===== config.mk =====
export PLATFORM = asap7
export DESIGN_NAME = pbdebounce_n
export DESIGN_NICKNAME = d
export VERILOG_FILES = /design/src/rtl/pbdebounce_pkg.sv /design/src/rtl/pbdebounce_chan.sv /design/src/rtl/pbdebounce_n.sv
export SDC_FILE = /design/constraint.sdc
export NUM_CORES = 1
export LEC_CHECK = 0
export BUFFER_PORTS_ARGS = -buffer_cell BUFx2_ASAP7_75t_R
export CAP_MARGIN = 20
export CORE_AREA = 0.8 0.8 9.9 10.1
export CORNER = BC
export CTS_CLUSTER_SIZE = 28
export DETAILED_ROUTE_END_ITERATION = 12
export DIE_AREA = 0 0 10.7 10.9
export MAX_ROUTING_LAYER = M5
export PLACE_DENSITY = 0.85
export SYNTH_ARGS = -nofsm -noshare
export SYNTH_HDL_FRONTEND = slang
export SYNTH_SLANG_ARGS = --single-unit

===== constraint.sdc =====
# times in ps, capacitances in fF
create_clock -name clk -period 270 [get_ports clk]
set_input_delay 13.5 -clock clk [delete_from_list [all_inputs] [get_ports clk]]
set_output_delay 13.5 -clock clk [all_outputs]
set_load 2 [all_outputs]

===== src/rtl/pbdebounce_pkg.sv =====
// Shared defaults and width helpers for the push-button debouncer.
// Both counters are sized to hold their terminal value without wrapping.
package pbdebounce_pkg;

  localparam int DEF_N            = 4;
  localparam int DEF_STABLE_TICKS = 8;
  localparam int DEF_HOLD_TICKS   = 500;

  // Bits needed to hold the value max_val; never less than one bit.
  function automatic int cnt_width(input int max_val);
    return (max_val < 1) ? 1 : $clog2(max_val + 1);
  endfunction

endpackage


===== src/rtl/pbdebounce_chan.sv =====
// One debounced button: 2-flop synchronizer, tick-gated stable counter,
// hold counter with a single long-press pulse, and level-change pulses.
module pbdebounce_chan
  import pbdebounce_pkg::*;
#(
  parameter int STABLE_TICKS = DEF_STABLE_TICKS,
  parameter int HOLD_TICKS   = DEF_HOLD_TICKS
) (
  input  logic clk,
  input  logic rst_n,
  input  logic tick,
  input  logic btn,
  output logic pb_level,
  output logic pb_rise,
  output logic pb_fall,
  output logic pb_long
);

  localparam int SW = cnt_width(STABLE_TICKS);
  localparam int HW = cnt_width(HOLD_TICKS);
  localparam logic [SW-1:0] STABLE_MAX = SW'(STABLE_TICKS);
  localparam logic [HW-1:0] HOLD_MAX   = HW'(HOLD_TICKS);

  logic [1:0]    sync_reg;
  logic          s;
  logic [SW-1:0] stable_reg, stable_next;
  logic [HW-1:0] hold_reg, hold_next;
  logic          level_reg, level_next;
  logic          rise_reg, rise_next;
  logic          fall_reg, fall_next;
  logic          long_reg, long_next;

  assign s = sync_reg[1];

  always_ff @(posedge clk or negedge rst_n) begin
    if (!rst_n) begin
      sync_reg   <= '0;
      stable_reg <= '0;
      hold_reg   <= '0;
      level_reg  <= 1'b0;
      rise_reg   <= 1'b0;
      fall_reg   <= 1'b0;
      long_reg   <= 1'b0;
    end else begin
      sync_reg   <= {sync_reg[0], btn};
      stable_reg <= stable_next;
      hold_reg   <= hold_next;
      level_reg  <= level_next;
      rise_reg   <= rise_next;
      fall_reg   <= fall_next;
      long_reg   <= long_next;
    end
  end

  always_comb begin
    stable_next = stable_reg;
    hold_next   = hold_reg;
    level_next  = level_reg;
    rise_next   = 1'b0;
    fall_next   = 1'b0;
    long_next   = 1'b0;

    // Any sample matching the current level restarts the count.
    if (tick) begin
      if (s == level_reg) begin
        stable_next = '0;
      end else if (stable_reg == STABLE_MAX - 1'b1) begin
        stable_next = '0;
        level_next  = s;
        rise_next   = s;
        fall_next   = ~s;
      end else begin
        stable_next = stable_reg + 1'b1;
      end
    end

    // Saturates at HOLD_MAX so the long pulse fires once per press.
    if (!level_reg) begin
      hold_next = '0;
    end else if (tick && (hold_reg != HOLD_MAX)) begin
      hold_next = hold_reg + 1'b1;
      long_next = (hold_reg == HOLD_MAX - 1'b1);
    end
  end

  assign pb_level = level_reg;
  assign pb_rise  = rise_reg;
  assign pb_fall  = fall_reg;
  assign pb_long  = long_reg;

endmodule


===== src/rtl/pbdebounce_n.sv =====
// N independent debounced push-button channels sharing one sample tick.
// The tick comes from an external clock divider.
module pbdebounce_n
  import pbdebounce_pkg::*;
#(
  parameter int N            = DEF_N,
  parameter int STABLE_TICKS = DEF_STABLE_TICKS,
  parameter int HOLD_TICKS   = DEF_HOLD_TICKS
) (
  input  logic         clk,
  input  logic         rst_n,
  input  logic         tick,
  input  logic [N-1:0] btn,
  output logic [N-1:0] pb_level,
  output logic [N-1:0] pb_rise,
  output logic [N-1:0] pb_fall,
  output logic [N-1:0] pb_long
);

  generate
    for (genvar gi = 0; gi < N; gi++) begin : g_chan
      pbdebounce_chan #(
        .STABLE_TICKS (STABLE_TICKS),
        .HOLD_TICKS   (HOLD_TICKS)
      ) u_chan (
        .clk      (clk),
        .rst_n    (rst_n),
        .tick     (tick),
        .btn      (btn[gi]),
        .pb_level (pb_level[gi]),
        .pb_rise  (pb_rise[gi]),
        .pb_fall  (pb_fall[gi]),
        .pb_long  (pb_long[gi])
      );
    end
  endgenerate

endmodule


Word level (Yosys, flattened, before mapping):

Cells that the tools add are included.

* bits in registers: 76
* bits in latches: 0
* bits in writable memories: 0
* ROM bits: 0
* output and inout bits: 16
* word-level logic and storage cells: 120
* memories kept: 0

* add/subtract/negate cells: 8
* $mul: 0
* divide/modulo/power cells: 0
* order comparisons: 0
* eq/ne operators: 20
* shift-type cells: 0
* multiplexer cells: 48
* bitwise logic cells: 8
* reductions and logical operators: 8

Operators with widths (number)
* 2-to-1 mux 9 bit: 8
* adder 9 x 1 -> 9 bit, second input constant: 4
* == test 9 bit, second input constant: 4
* inequality test 9 bit, second input constant: 4
* 2-to-1 mux 1 bit: 32
* 2-to-1 mux 4 bit: 8
* adder 4 x 1 -> 4 bit, second input constant: 4
* == test 4 x 3 -> 1 bit, second input constant: 4
* AND reduction 3 bit: 4
* inequality test 2 bit, second input constant: 4
* NOT 1 bit: 8
* == test 1 bit: 4
* logical AND 1 bit: 4

Depth between registers and ports, before layout:

Gate-level depths: netlist of the first run.

* word-level depth: 4
* depth in mapped cells: 5
* mapped depth without buffers: 4

Cells and area by module:

From an unflattened synthesis of the first run, not the netlist that was laid out.

* cells, all modules: 328
* area, all modules: 51.030 um^2

By module, submodules not included
* pbdebounce_chan: instances 4, cells each 82, area each 12.758 um^2

Worst setup path before layout of the first run:

OpenSTA, ideal clock, no wires.

* path kind: register -> register
* start: register g_chan[1].u_chan.hold_reg[0]
* end: register g_chan[1].u_chan.hold_reg[8]
* setup time: 14.6 ps
* data arrival time: 156.7 ps
* path slack: 98.7 ps
* cell stages (with the launch flop): 5
* buffers on the path: 0
* clock period less this slack: 171.3 ps
* cells stage by stage: DFFASRHQNx1 -> OR4x1 -> OR4x1 -> XOR2x2 -> AND2x2

* cells in the longest elaborated chain, start to end: 3

RTL lines
* start, declared: RTL line pbdebounce_chan.sv:27 `logic [HW-1:0] hold_reg, hold_next;`
* start signal, assigned: RTL line pbdebounce_chan.sv:47 `hold_reg <= hold_next;`
* adder 9 x 1 -> 9 bit / inequality test 9 bit (equally long branches): RTL line pbdebounce_chan.sv:81, pbdebounce_chan.sv:80
* 2-to-1 mux 9 bit / logical AND 1 bit (equally long branches): RTL line pbdebounce_chan.sv:80 `end else if (tick && (hold_reg != HOLD_MAX)) begin`
* 2-to-1 mux 9 bit / inequality test 2 bit (equally long branches)

Several ways; a longest one is shown, not always the timed one. The select of a mux whose other input is x is not followed.
A chain may end at the register's enable or synchronous reset.

Worst setup path in the final report of the first run:

* start: register g_chan[0].u_chan.level_reg
* end: output port pb_level[0]

RTL lines
* start, declared: RTL line pbdebounce_chan.sv:28 `logic level_reg, level_next;`
* start signal, assigned: RTL line pbdebounce_chan.sv:48 `level_reg <= level_next;`
* end, declared: RTL line pbdebounce_n.sv:14 `output logic [N-1:0] pb_level,`

No word-level cell between the ends.

==> results.json, run 1 <==
{
  "routed_wl_um": 777,
  "core_um2": 83.28,
  "critPathKind": "reg2out",
  "setup_viol": 0,
  "grt_pass1_vias": 3067,
  "final_antenna_net_count": 0,
  "r2r_cells": 4,
  "num_vias": 3371,
  "synth_xor_area_frac": 0.03670,
  "die_w_um": 10.70,
  "synth_fa_ha_area_frac": 0,
  "diodes": 0,
  "htree_num_levels": 3,
  "std_cell_rows": 34,
  "synth-seq-cells": 76,
  "startpoint_type": "flop",
  "period_share": 0.6769,
  "yosys_warnings": 1,
  "wire_per_inst_um": 1.483,
  "cts_tree": "done",
  "dp_hpwl_um": 523.2,
  "holdBufCountCts": 20,
  "fin_skew_ps": 4.810,
  "yosysTopAreaCellShare": 0.5493,
  "slew_headroom": 0.6212,
  "ctsResizeCount": 0,
  "dr.pass1.iters": 3,
  "yosys.area_share.simple": 0.2180,
  "period_minus_slack_ps": 182.8,
  "ir_worst_vdd_uv": 3699,
  "synthTopCellsByArea": "DFFASRHQNx1, AND3x1, INVx1, BUFx2, OR3x1",
  "place.gp.congestion": 0.6043,
  "worst_slack_ps": 87.24,
  "cp_max_fo": 12,
  "cts_inserted_buffers": 9,
  "hold_viol": 0,
  "final_cell_area_um2": 60.54,
  "io_pins": 23,
  "syn-cell-area_um2": 52.44,
  "synth_area_leader_cell": "DFFASRHQNx1",
  "syn_inst": 346,
  "clockRootBuffer": "BUFx2",
  "cp_data_required_time_ps": 257,
  "min-delay-path-class": "in2reg",
  "setup.worst_path.start": "g_chan[0].u_chan.pb_level",
  "p_leak_nw": 24.73,
  "cts.reportedPaths.clkPinSlew_ps": 29,
  "grt_max_degree": 39,
  "synth_cell_types": 30,
  "place_area_um2": 57.62,
  "drc": 0,
  "dieArea_um2": 116.6,
  "hold_ws_ps": 4.500,
  "most-common-layout-cells": "DFFASRHQNx1, TIEHIx1, INVx1, BUFx2, AND3x1",
  "cts_sinks": 76,
  "hp-start": "tick",
  "endpoint_kind": "primary output",
  "place_ws_ps": 92.86,
  "status": "completed",
  "synth_compound_area_frac": 0.1098,
  "start_util": 0.6297,
  "fmax_mhz": 5472,
  "grt_usage": 0.1141,
  "drive_above_1_share": 0.2390,
  "reg2reg_from": "g_chan[1].u_chan.hold_reg[0]",
  "clk_latency_ps": 48,
  "cts_setup_buffers": 0,
  "die_h_um": 10.90,
  "final_util": 0.7269,
  "grt_overflow": 0,
  "critPathArrivalTime_ps": 169,
  "drtIter0Drc": 85,
  "synth-seq-area-share": 0.5493,
  "power_density_nw_per_um2": 13900,
  "areaGrowthSynthToFinish_pct": 15.43,
  "cts.path.max_buffers": 2,
  "slew_viol_final": 0,
  "io_buffers": 22,
  "rsz0062_at_grt": "false",
  "hold-path-cell-count": 4,
  "largest_reg_flops": 36,
  "syn_avg_cell_area_um2": 0.1516,
  "worstMarginPinSlew_ps": 121.2,
  "avgViaCountPerCell": 6.433,
  "max-cap-violations": 0,
  "nets": 458,
  "setup_tns_ps": 0,
  "grt_pass1_wl_mm": 1.333,
  "synth_comb_area_leader": "simple AND/OR/NAND/NOR gates"
}
## kinds of logic (layout without fill, tap and decap cells)
logic type             count (synthesis)  after routing
XOR/XNOR                              12             12
AND/OR/NAND/NOR                      122            122
flip-flops                            76             76
AO/OA/AOI/OAI                         52             52
other                                  1             76
buffers and inverters                 83            118
## where the power goes
| part | total (mW) | switching, mW | internal, mW | leakage, nW |
|---|---|---|---|---|
| registers | 0.388 | 0.0586 | 0.329 | 7.84 |
| logic | 0.208 | 0.118 | 0.0906 | 15.9 |
| clock network | 0.245 | 0.158 | 0.0871 | 0.973 |
| total | 0.842 | 0.334 | 0.507 | 24.7 |
## synth_stat cells
library cell  number
AND3x1            36
OR3x1             18
AND2x2             8
NOR3x1             3
AO31x2             1
OAI21x1           10
INVx1             55
OR5x1              5
AOI22x1            1
OR2x2              6
AO21x1            14
OA21x2            13
DFFASRHQNx1       76
OA211x2            5
XNOR2x2            3
INVx2              1
NAND2x1           13
BUFx2             24
TIEHIx1            1
AO22x1             1
NOR2x1            10
OR4x1             14
AO21x2             1
AOI211x1           1
AOI21x1            4
XOR2x2             9
AOI221x1           1
BUFx3              3
AND4x1             5
AND5x1             4
## path summary, 6_finish.rpt
| kind | slack, ps | end |
|---|---|---|
| min in group asynchronous | 12 | g_chan[3].u_chan.stable_reg[3] |
| min | 5 | g_chan[0].u_chan.stable_reg[0] |
| max reg2reg | 89 | g_chan[1].u_chan.hold_reg[8] |
| min reg2reg | 29 | g_chan[1].u_chan.sync_reg[1] |
| max | 87 | pb_level[0] |
| max in group asynchronous | 206 | g_chan[0].u_chan.pb_long |
## layer usage
layer	global-route usage	vias to the layer above	share of wire	wire (µm)
M1	-	1276	-	-
M7	-	-	0	0
M5	0.03563	0	0.036	28
M4	0.02340	30	0.086	67
M2	0.2046	1862	0.35	274
M6	-	0	0	0
M3	0.1699	203	0.52	406
## layout make-up
type	count	area (µm²)
Tap cell	68	1.983
Tie cell	76	3.324
Clock buffer	11	0.9623
Timing Repair Buffer	46	3.455
Sequential cell	76	28.81
Inverter	56	2.464
Clock inverter	5	0.4228
Multi-Input combinational cell	186	19.11
Fill cell	416	22.74
## metrics by stage
| step | total power [mW] | std cells |
|---|---|---|
| final | 0.8416 | 524 |
| after global routing | 0.8702 | 524 |
| after CTS | 0.8397 | 523 |
| after detailed placement | 0.5968 | 487 |
| after global placement | 0.5912 | 487 |
| after floorplan | 0.5724 | 421 |
## critical path: stages, from the launching register on
cell	delay [ps]
DFFASRHQNx1	58
INVx1	38
BUFx2	24
No activity file was read; power rests on OpenSTA's default activity.
==> run 2, diff against run 1 <==
- ABC_AREA: not set -> 1
- CORE_AREA: 0.8 0.8 9.9 10.1 -> 0.8 0.8 11.6 11.8
- DIE_AREA: 0 0 10.7 10.9 -> 0 0 12.4 12.6
- PLACE_DENSITY: 0.85 -> 0.78
- clock period: 270 -> 160 ps (I/O delays scaled with it)
==> run 2 against run 1 <==
Clock power grew 100%. Register-to-register slack lost 96 ps. Area after synthesis grew 22%. Sequential share of layout area shrank 12 points. Critical endpoint is now g_chan[0].u_chan.pb_long. The run now ends with negative setup slack unresolved. Total power grew to 3.3 times the previous value. Sequential power grew 130%.
==> results.json, run 2 <==
{
  "final_antenna_net_count": 0,
  "cts_inserted_buffers": 9,
  "total_power_mw": 2.748,
  "grt_overflow": 0,
  "syn_avg_cell_area_um2": 0.1402,
  "wire_per_inst_um": 1.422,
  "yosys_warnings": 1,
  "drtIter0Drc": 73,
  "hold_viol": 0,
  "dr.pass1.iters": 3,
  "yosys.cell_count.top_type": "DFFASRHQNx1",
  "drc": 0,
  "yosysTopAreaCellShare": 0.4505,
  "areaGrowthSynthToFinish_pct": 27.77,
  "cts.path.max_buffers": 2,
  "final_common_cell": "BUFx3",
  "nets": 657,
  "core_um2": 116.1,
  "synth-seq-area-share": 0.4505,
  "power_density_nw_per_um2": 33630,
  "ir_worst_vdd_uv": 14100,
  "setup.worst_path.start": "g_chan[0].u_chan.hold_reg[4]",
  "grt_max_degree": 23,
  "period_minus_slack_ps": 167.4,
  "ys.flop_type": "DFFASRHQNx1",
  "rsz0062_at_grt": "true",
  "num_vias": 4265,
  "largest_reg_flops": 36,
  "cts_tree": "done",
  "fin_skew_ps": 2.859,
  "synth_area_leader_cell": "DFFASRHQNx1",
  "hold_ws_ps": 5.143,
  "hp-start": "btn[2]",
  "grt_pass1_vias": 4204,
  "htree_num_levels": 3,
  "min-delay-path-class": "in2reg",
  "max-cap-violations": 0,
  "startpoint_type": "flop",
  "critPathArrivalTime_ps": 201,
  "worstMarginPinSlew_ps": 71.28,
  "endpoint_kind": "flop",
  "clockRootBuffer": "BUFx4",
  "io_buffers": 22,
  "reg2reg_from": "g_chan[0].u_chan.hold_reg[4]",
  "period_share": 1.046,
  "avgViaCountPerCell": 5.803,
  "routed_wl_mm": 1.045,
  "dieArea_um2": 156.2,
  "place.gp.congestion": 0.5731,
  "fillCellCount": 595,
  "failed_checks": "negative setup slack",
  "register_area_um2": 28.81,
  "cp_max_fo": 6,
  "synth_cell_types": 26,
  "drive_above_1_share": 0.3099,
  "worst_slack_ps": -7.388,
  "async_flop_share": 1.000,
  "slew_viol_final": 0,
  "die_w_um": 12.40,
  "fmax_mhz": 5974,
  "start_util": 0.5510,
  "grt_pass1_wl_mm": 1.785,
  "dp_hpwl_um": 753.5,
  "setup_viol": 11,
  "diodes": 0,
  "synth-seq-cells": 76,
  "syn-cell-area_um2": 63.95,
  "cp_data_required_time_ps": 194,
  "slew_headroom": 0.7772,
  "io_pins": 23,
  "std_cell_rows": 40,
  "grt_usage": 0.1119,
  "die_h_um": 12.60,
  "most-common-layout-cells": "BUFx3, DFFASRHQNx1, TIEHIx1, INVx1, NOR2x1",
  "cts.reportedPaths.clkPinSlew_ps": 18,
  "synthTopCellsByCount": "DFFASRHQNx1, INVx1, NOR2x1",
  "syn_inst": 456,
  "cts_sinks": 76,
  "synthTopCellsByArea": "DFFASRHQNx1, NOR2x1, OAI21x1, NAND2x1, INVx1",
  "clk_latency_ps": 48,
  "multiInputGateArea_um2": 30.17,
  "status": "complete, but fails checks",
  "p_leak_nw": 42.01,
  "critPathKind": "reg2reg"
}
## run 2: cell types whose count changed after synthesis, moves of 11 or more
cell,previous run,this run
NOR2x1,10,59
NAND2x1,13,42
OAI21x1,10,34
AOI21x1,4,25
INVx1,55,74
NAND3x1,0,19
AND3x1,36,18
OR3x1,18,0
OR4x1,14,1
NOR3x1,3,14
## run 2: critical path: stages, from the launching register on
cell	delay, ps
DFFASRHQNx1	46
NOR2x1	19
NAND2x2	16
NOR2x2	10
AOI21x1	23
BUFx3	20
AND4x1	19
## run 2: path summary, 6_finish.rpt
kind | to | slack, ps | cells past startpoint
hold reg to reg | g_chan[3].u_chan.sync_reg[1] | 30 | 1
min in group asynchronous | g_chan[0].u_chan.hold_reg[1] | 10 | 5
max in group asynchronous | g_chan[0].u_chan.hold_reg[6] | 116 | 5
setup / recovery | g_chan[0].u_chan.pb_long | -7 | 6
setup reg to reg | g_chan[0].u_chan.pb_long | -7 | 6
hold / removal | g_chan[2].u_chan.sync_reg[0] | 5 | 5
## run 2: final cells by class
| type | count | area share |
|---|---|---|
| inverters | 78 | 0.04354 |
| multi-input cells | 274 | 0.3692 |
| repair buffers | 135 | 0.1435 |
| flip-flops and latches | 76 | 0.3526 |
| tie cells | 76 | 0.04069 |
| well taps | 80 | 0.02855 |
| clock buffers | 13 | 0.01927 |
| clock inverters | 3 | 0.002677 |
## run 2: timing repair
| item | in CTS | in global routing |
|---|---|---|
| gates resized for setup | 8 | 12 |
| hold buffers | 21 | 0 |
| pin swaps | 13 | 24 |
| setup endpoints to repair | 15 | 30 |
| setup buffers | 9 | 19 |
| gates cloned | 0 | 0 |
| endpoints found under the hold margin | 27 | 0 |
## run 2: metrics by stage
| step | worst slack (ps) | cells | area [µm²] | setup TNS, ps | utilization |
|---|---|---|---|---|---|
| CTS | -5.456 | 716 | 79.36 | -27.93 | 0.6838 |
| detailed placement | -3.620 | 671 | 75.07 | -17.06 | 0.6469 |
| floorplan | -11.95 | 531 | 67.40 | -100.5 | - |
| finish | -7.388 | 735 | 81.71 | -42.72 | 0.7040 |
| global placement | -0.8453 | 671 | 75.07 | -2.653 | 0.6469 |
| global route | -11.64 | 735 | 81.71 | -133.3 | 0.7040 |
## run 2: cells by family (layout without fill, tap and decap cells)
logic type             Yosys count  after routing  synth area share
AND/OR/NAND/NOR                175            175            0.2850
buffers and inverters          105            229           0.08710
AO/OA/AOI/OAI                   91             91            0.1566
flip-flops                      76             76            0.4505
XOR/XNOR                         8              8           0.02006
other                            1             76         0.0006840
## run 2: metal layers
metal	routed length, µm	global-route usage	vias to the layer above
M4	62	0.02282	23
M5	19	0.02141	0
M2	375	0.1892	2375
M3	588	0.1854	134
M1	-	-	1733
M6	0	-	0
M7	0	-	-
## run 2: power breakdown
group	switching [mW]	internal (mW)
Sequential	0.142	0.751
Combinational	0.723	0.630
Clock	0.252	0.249
